**src/rtl/hazard_stall_controller.sv**
```systemverilog
// Hazard and sequencing controller for a 5-stage MIPS pipeline.
// Decides, each cycle, whether the front end must stall, flush or hold for
// a multi-cycle multiply/divide, and keeps saturating stall/flush counters.
module hazard_stall_controller #(
    parameter int MULT_LATENCY = 4
) (
    input  logic        Clk_in,
    input  logic        Reset_in,
    input  logic [4:0]  rs_ID,
    input  logic [4:0]  rt_ID,
    input  logic        UsesRs_ID,
    input  logic        UsesRt_ID,
    input  logic        Jump_ID,
    input  logic        JR_ID,
    input  logic        MemRead_EX,
    input  logic [4:0]  rt_EX,
    input  logic        MultStart_EX,
    input  logic        BranchTaken_EX,
    output logic        PCWrite_out,
    output logic        IF_ID_Write_out,
    output logic        IF_ID_Flush_out,
    output logic        ID_EX_Write_out,
    output logic        ID_EX_Bubble_out,
    output logic        EX_MEM_Bubble_out,
    output logic        Busy_out,
    output logic [15:0] StallCycles_out,
    output logic [15:0] FlushCount_out
);

    // The start cycle is the first stall cycle, so the wait counter only
    // covers the remaining MULT_LATENCY-1 cycles.
    localparam logic [7:0] WAIT_LOAD = 8'(MULT_LATENCY - 1);

    typedef enum logic {
        RUN,
        MULT_WAIT
    } state_t;

    state_t      state;
    logic [7:0]  wait_cnt;
    logic [15:0] stall_cycles;
    logic [15:0] flush_count;

    logic load_use;
    logic sel_wait;
    logic sel_branch;
    logic sel_mult_start;
    logic sel_load_use;
    logic sel_jump;
    logic stall_event;
    logic flush_event;

    // Performance counters stick at all-ones rather than wrapping.
    function automatic logic [15:0] sat_inc(input logic [15:0] value);
        if (value == 16'hFFFF) begin
            return value;
        end
        return value + 16'd1;
    endfunction

    // A load writing $zero can never create a true dependence.
    assign load_use = MemRead_EX && (rt_EX != 5'd0) &&
                      ((UsesRs_ID && (rs_ID == rt_EX)) ||
                       (UsesRt_ID && (rt_ID == rt_EX)));

    // Priority decode: exactly one case (or none) is selected each cycle.
    always_comb begin
        sel_wait       = 1'b0;
        sel_branch     = 1'b0;
        sel_mult_start = 1'b0;
        sel_load_use   = 1'b0;
        sel_jump       = 1'b0;
        if (!Reset_in) begin
            if (state == MULT_WAIT) begin
                sel_wait = 1'b1;
            end else if (BranchTaken_EX) begin
                // The ID instruction is wrong-path, so its hazards are moot.
                sel_branch = 1'b1;
            end else if (MultStart_EX) begin
                sel_mult_start = 1'b1;
            end else if (load_use) begin
                // A dependent JR stalls here and flushes on the next cycle.
                sel_load_use = 1'b1;
            end else if (Jump_ID || JR_ID) begin
                sel_jump = 1'b1;
            end
        end
    end

    assign stall_event = sel_wait || sel_mult_start || sel_load_use;
    assign flush_event = sel_branch || sel_jump;

    // Pipeline-register controls, combinational so they act in the same cycle.
    always_comb begin
        PCWrite_out       = 1'b1;
        IF_ID_Write_out   = 1'b1;
        IF_ID_Flush_out   = 1'b0;
        ID_EX_Write_out   = 1'b1;
        ID_EX_Bubble_out  = 1'b0;
        EX_MEM_Bubble_out = 1'b0;
        Busy_out          = 1'b0;
        if (sel_wait || sel_mult_start) begin
            // Freeze IF/ID/EX and drain bubbles behind the held multiply.
            PCWrite_out       = 1'b0;
            IF_ID_Write_out   = 1'b0;
            ID_EX_Write_out   = 1'b0;
            EX_MEM_Bubble_out = 1'b1;
            Busy_out          = sel_wait;
        end else if (sel_branch) begin
            // PC keeps writing: it loads the branch target this cycle.
            IF_ID_Flush_out  = 1'b1;
            ID_EX_Bubble_out = 1'b1;
        end else if (sel_load_use) begin
            PCWrite_out      = 1'b0;
            IF_ID_Write_out  = 1'b0;
            ID_EX_Bubble_out = 1'b1;
        end else if (sel_jump) begin
            IF_ID_Flush_out = 1'b1;
        end
    end

    assign StallCycles_out = stall_cycles;
    assign FlushCount_out  = flush_count;

    // Sequencing state, wait counter and performance counters.
    always_ff @(posedge Clk_in) begin
        if (Reset_in) begin
            state        <= RUN;
            wait_cnt     <= 8'd0;
            stall_cycles <= 16'd0;
            flush_count  <= 16'd0;
        end else begin
            if (stall_event) begin
                stall_cycles <= sat_inc(stall_cycles);
            end
            if (flush_event) begin
                flush_count <= sat_inc(flush_count);
            end
            if (sel_mult_start) begin
                wait_cnt <= WAIT_LOAD;
                state    <= MULT_WAIT;
            end else if (sel_wait) begin
                // Release on the last count; <=1 also guards a stray zero.
                if (wait_cnt <= 8'd1) begin
                    state    <= RUN;
                    wait_cnt <= 8'd0;
                end else begin
                    wait_cnt <= wait_cnt - 8'd1;
                end
            end
        end
    end

endmodule

```
**config.mk**
```make
export PLATFORM = ihp-sg13g2
export DESIGN_NAME = hazard_stall_controller
export DESIGN_NICKNAME = d
export VERILOG_FILES = /design/src/rtl/hazard_stall_controller.sv
export SDC_FILE = /design/constraint.sdc
export NUM_CORES = 1
export LEC_CHECK = 0
export ABC_CLOCK_PERIOD_IN_PS = 3750
export BUFFER_PORTS_ARGS = -buffer_cell sg13g2_buf_2
export CAP_MARGIN = 20
export CORE_ASPECT_RATIO = 1.2
export CORE_MARGIN = 20
export CORE_UTILIZATION = 59
export DETAILED_ROUTE_END_ITERATION = 12
export PLACE_DENSITY = 0.87
export SYNTH_ARGS = -nofsm -noshare
export SYNTH_HDL_FRONTEND = slang
export SYNTH_SLANG_ARGS = --single-unit
```
**constraint.sdc**
```tcl
create_clock -name Clk_in -period 3.75 [get_ports Clk_in]
set_input_delay 0.375 -clock Clk_in [delete_from_list [all_inputs] [get_ports Clk_in]]
set_output_delay 0.375 -clock Clk_in [all_outputs]
set_load 0.01 [all_outputs]
```
After elaboration in Yosys (flattened, before gate mapping)
Index checks and enable logic that the tools add are counted.
{"block": "classes", "div_mod_pow": 0, "eq_ne": 6, "n_addsub": 3, "bitwise": 0, "n_mux": 47, "n_mul": 0, "n_reduce_logical": 16, "magnitude_cmp": 1, "n_shift": 0}
{"op": "1-bit 2-to-1 mux", "n": 42}
{"op": "16-bit by 1-bit adder with 16-bit output (second input constant)", "n": 2}
{"op": "16-bit == test (second input constant)", "n": 2}
{"op": "16-bit 2-to-1 mux", "n": 2}
{"op": "5-bit == test", "n": 2}
{"op": "8-bit by 1-bit less-or-equal comparator with 1-bit output (second input constant)", "n": 1}
{"op": "8-bit 2-to-1 mux", "n": 1}
{"op": "8-bit by 1-bit subtractor with 8-bit output (second input constant)", "n": 1}
{"op": "2-bit AND reduction", "n": 3}
{"op": "1-bit logical OR", "n": 5}
{"op": "5-bit nonzero test", "n": 1}
{"op": "1-bit logical AND", "n": 4}
{"op": "2-bit 2-to-1 mux", "n": 2}
{"op": "2-bit inequality test (second input constant)", "n": 2}
{"op": "2-bit nonzero test", "n": 2}
{"op": "2-bit OR reduction", "n": 1}
{"block": "totals", "ram_bits": 0, "latch_bits": 0, "reg_bits": 41, "wordCells": 78, "romBits": 0, "input_bits": 24, "memories": 0}

Logic depth before layout (Yosys ltp)
{"block": "logic_depth", "ltp_word": 14, "ltp_mapped": 8, "ltp_nobuf": 6}

Least setup slack after synthesis
No wires, ideal clock.
{"block": "synth_path", "path_kind": "input -> output", "start": "in rt_ID[3]", "end": "out PCWrite_out", "n_path_buf": 2, "cell_stages": 7, "t_arrival_ps": 1243, "path_slack_ps": 2132, "path_cell_list": "xor2_1 nor4_1 a22oi_1 o21ai_1 buf_1 inv_1 buf_1"}
{"block": "synth_via", "elab_chain_cells": 12}
{"item": "start: declaration", "line_no": "10", "source": "input logic [4:0] rt_ID,"}
{"item": "5-bit == test", "line_no": "64", "source": "(UsesRt_ID && (rt_ID == rt_EX)));"}
{"item": "1-bit logical AND", "line_no": "64"}
{"item": "1-bit logical OR", "line_no": "63", "source": "((UsesRs_ID && (rs_ID == rt_EX)) ||"}
{"item": "1-bit logical AND", "line_no": "62", "source": "assign load_use = MemRead_EX && (rt_EX != 5'd0) &&"}
{"item": "1-bit 2-to-1 mux", "line_no": "81", "source": "end else if (load_use) begin"}
{"item": "1-bit 2-to-1 mux", "line_no": "79", "source": "end else if (MultStart_EX) begin"}
{"item": "1-bit 2-to-1 mux", "line_no": "76", "source": "end else if (BranchTaken_EX) begin"}
{"item": "1-bit 2-to-1 mux", "line_no": "74", "source": "if (state == MULT_WAIT) begin"}
{"item": "1-bit 2-to-1 mux", "line_no": "73", "source": "if (!Reset_in) begin"}
{"item": "1-bit 2-to-1 mux (3 in a row)"}
{"item": "end: declaration", "line_no": "19", "source": "output logic PCWrite_out,"}
No other way between the ends.

Worst setup path in the final report
{"block": "layout_path", "start": "reg flush_count[1] (netlist: FlushCount_out[1])", "end": "reg flush_count[3] (netlist: FlushCount_out[3])"}
{"block": "layout_via", "elab_chain_cells": 6}
{"item": "start: declaration", "line_no": "42", "source": "logic [15:0] flush_count;"}
{"item": "start signal: assignment", "line_no": "137", "source": "flush_count <= sat_inc(flush_count);"}
{"item": "16-bit == test", "line_no": "55", "source": "if (value == 16'hFFFF) begin"}
{"item": "1-bit 2-to-1 mux", "line_no": "55"}
{"item": "1-bit 2-to-1 mux", "line_no": "136", "source": "if (flush_event) begin"}
{"item": "1-bit 2-to-1 mux", "line_no": "127", "source": "if (Reset_in) begin"}
{"item": "2-bit inequality test (no line)"}
{"item": "2-bit AND reduction (no line)"}
Several ways; a longest one is shown, not always the timed one. The select of a mux whose other input is x is not followed.
A chain may end at the register's enable or synchronous reset.

==> results <==
- The run finished with clean final reports.
- The die is 118.9 um wide.
- The clock tree from TritonCTS is built.
- The number of different library cells in the post-synthesis netlist is 28.
- The share of the Yosys chip area taken by registers is 0.4559.
- The total clock sinks is 41.
- The diode insertion count for antenna repair is 0.
- The slowest stage of the critical path belongs to the cell a221oi_1.
- Detailed routing inserted a total of 2,164 vias.
- The port buffer count is between 60 and 70.
- The final-report hold violation count is 0.
- The H-tree generated during clock tree synthesis spans 3 levels.
- The minimum period implied by the final worst setup slack is 2.192 ns.
- Along the worst path, the maximum fanout reaches 8.
- In this run the deepest clock path goes through 2 buffers.
- The placement row count is 24.
- The HPWL after detailed placement is between 6000 and 7000 um.
- The iteration count of the initial detailed-routing pass is 4.
- The proportion of power drawn by the clock network is 0.221.
- After synthesis the netlist holds a flip-flop and latch count of 41.
- The cell type group with the largest total delay on the critical path is compound AO/OA/AOI/OAI gates.
- The number of global-route vias before repair is 2,072.
- The power spent charging and discharging nets is 149.8 uW.
- The global-route wire length before repair is about 13,000 um.
- Setup violations remaining at the end of the flow were counted as 0.
- The total buffers and inverters traversed by the critical path is 2.
- The largest stage delay on the critical path is 0.46 ns.
- At the later pin of the worst-skew pair, clock insertion delay measures 0.22 ns.
- In this run the static leakage power is approximately 130 nW.
- Yosys attributes the largest share of cell area to dfrbpq_1 46%, mux2_1 6.2%, nor2_1 4.8%, a21oi_1 3.3%, inv_1 3.2%.
- The total wirelength of the detailed-routed design is around 8100 um.
- The slew at the pin with the worst max-slew slack is 0.5071 ns.
- Internal power comes to 729.0 uW.
- The number of well-tap cells placed is 0.
- In this run, the number of DRC markers left after iteration 0 of detailed routing was 148.
- The worst endpoint data arrival time is 2.29 ns.
- The proportion of netlist area held by the largest area contributor is 0.4559.
- The headroom to the max-slew limit is 0.7978.
- The clock skew after layout is 0.003022 ns.
- Dividing the final minimum period by the clock period gives 0.5846.
- Once placement finished, the instance area stood at 5255 um2.
- Traced cell by cell, the critical path runs through nand4_1 -> nor4_2 -> a21oi_1 -> a221oi_1 -> buf_1 -> buf_1 -> o21ai_1 -> a21oi_1.
- The routability congestion estimate from global placement is 0.4974.
- After layout, the design draws a total of between 800 and 900 uW.
- After routing the design area is 5423 um2.
- After filler insertion, the fill cell instance count of the layout stands at 342.
- The finished layout holds 404 standard cells, fillers aside.
- The top cell type by total area after synthesis is dfrbpq_1.
- 63 I/O pins were placed.
- Buffers inserted to repair hold after CTS numbered 0.
- The total negative setup slack is 0 ns.
- Of the total power, registers draw 0.693.
- Once detail routing completed, the nets flagged for antenna violations numbered 0.
- The library cell used as clock root buffer is buf_4.
- The initial utilization of the core area, before any placement, comes to 0.6169.
- The synthesis-to-layout area growth is 23.11%.
- The number of antenna violations at the first check in global routing came to 0.
- The placeable core region is 7141 um2.
- Derived from the worst setup path, the maximum achievable clock frequency is 0.4561 GHz.
- In the layout the commonest cells are 62 x buf_2, 41 x dfrbpq_1, 41 x tiehi.
- The number of CTS-inserted buffers is 9.
- The max-fanout violation count came to 0.
- The required arrival time at the worst endpoint is 3.84 ns.
- The max-slew violation total from the final report was 0.
- Counting tap cells, the placed design contains a total of approximately 390 instances.
- The die covers 16,010 um2.
- The net count reported at finish is 423.
- A synthesized cell averages approximately 15 um2.
- The path type of the worst setup path is reg -> reg.
- After clock tree synthesis, the clock-pin slew on the worst setup and hold paths is ~0.040 ns.
- After detailed routing, the average wire length per cell comes to 20.05 um.
- The cell area power density is 162.1 nW/um2.
- The share of total power dissipated in combinational logic is 0.086.
- The vertical extent of the die is 134.7 um.
- The all-layer global routing usage is 0.07205.
- The total of cells resized after clock tree synthesis is 0.
- After technology mapping, the gate count stands at roughly 290.
- STA classifies the critical path startpoint as a register.
- The residual DRC count is 0.
- The net switching share of the total power is 0.1705.
- The total overflow reported by the global router is 0.
- The number of setup buffers added after CTS is 0.
- Across the run, the number of max-cap violations was 0.
- In this run the worst hold path is classified as reg -> reg.
- The setup check on the worst reg-to-reg path leaves a slack of 1.56 ns.
- The library cell used most frequently in the layout, excluding fill and tap cells, is buf_2.
- Setup repair after global routing left no endpoint under its margin.
- STA classifies the critical path endpoint as a register.
- The post-synth design cell area is 4405 um2.
- The total number of yosys warnings is 1.
- Using the TritonRoute via totals, the vias-per-cell ratio works out to 5.356.
- Of the cells placed in the final design, the portion with a size suffix greater than 1 is 0.1782.
- Entering global routing, the biggest net connects 9 pins.
- The worst-case IR drop observed on VDD is 1.883 mV.
cells in the mapped netlist:
master	n
dfrbpq_1	41
nor2_1	29
inv_1	26
a21oi_1	16
mux2_1	15
nand2_1	15
nor2b_1	15
o21ai_1	15
nand4_1	13
nand3_1	12
and2_1	11
nor3_1	11
buf_1	9
xor2_1	9
or3_1	8
nand2b_1	7
a221oi_1	6
nor4_1	5
xnor2_1	5
nand3b_1	4
and4_1	3
a21o_1	2
and3_1	2
buf_2	2
or2_1	2
a22oi_1	1
nor4_2	1
tiehi	1
worst reg2reg max path, stage delays in order, from the launching register on:
cell      delay (ns)
dfrbpq_1        0.24
nand4_1         0.32
nor4_2          0.32
a21oi_1         0.12
a221oi_1        0.46
buf_1           0.26
buf_1           0.18
o21ai_1         0.08
a21oi_1         0.08
final timing paths:
path,start,endpoint,cells past startpoint
worst max-delay path,FlushCount_out[1],FlushCount_out[3],8
worst max register to register,FlushCount_out[1],FlushCount_out[3],8
worst min register to register,wait_cnt[7],wait_cnt[7],1
worst min-delay path,wait_cnt[7],wait_cnt[7],1
cells by family after synthesis:
group	share of synthesized area
and+or+nand+nor	0.2916
buffers and inverters	0.05107
DFF	0.4559
other	0.001647
muxes	0.06178
AOI/OAI and AO/OA	0.09184
xor gates and xnor gates	0.04613
power by group through the flow:
stage / clock, mW / combinational, mW / sequential [mW]
2_1_floorplan: 0 / 0.0479 / 0.617
3_3_place_gp: 0 / 0.0731 / 0.617
3_5_place_dp: 0 / 0.0745 / 0.617
4_1_cts: 0.200 / 0.0748 / 0.609
5_1_grt: 0.215 / 0.0847 / 0.610
6_report: 0.194 / 0.0752 / 0.610
per-layer routing:
layer,part of all wire,vias up,GRT usage,wire length (um)
Metal1,-,1206,-,-
Metal2,0.64,908,0.2189,5171
Metal3,0.34,50,0.08783,2736
Metal4,0.024,0,0,192
Metal5,0,-,0,0
area by class of cell:
class	count	area, um2	area share
Timing Repair Buffer	73	642.3	0.1184
Inverter	26	141.5	0.02610
Clock buffer	9	130.6	0.02409
Tie cell	41	297.6	0.05487
Clock inverter	7	38.10	0.007026
Multi-Input combinational cell	207	2165	0.3991
Sequential cell	41	2009	0.3704
flip-flops by register name (all words and copies together) (netlist names):
signal and flops:
state 1, FlushCount_out 16, StallCycles_out 16, wait_cnt 8
stage by stage:
step | setup WS (ns) | hold WS (ns) | util
after floorplan | 2.132 | 0.2585 | -
after global placement | 1.597 | 0.2791 | 0.7358
after detailed placement | 1.579 | 0.2790 | 0.7358
after CTS | 1.557 | 0.2938 | 0.7594
after global routing | 1.339 | 0.2983 | 0.7594
final | 1.558 | 0.2884 | 0.7594
Note: power is estimated with default switching activity, not from simulation.
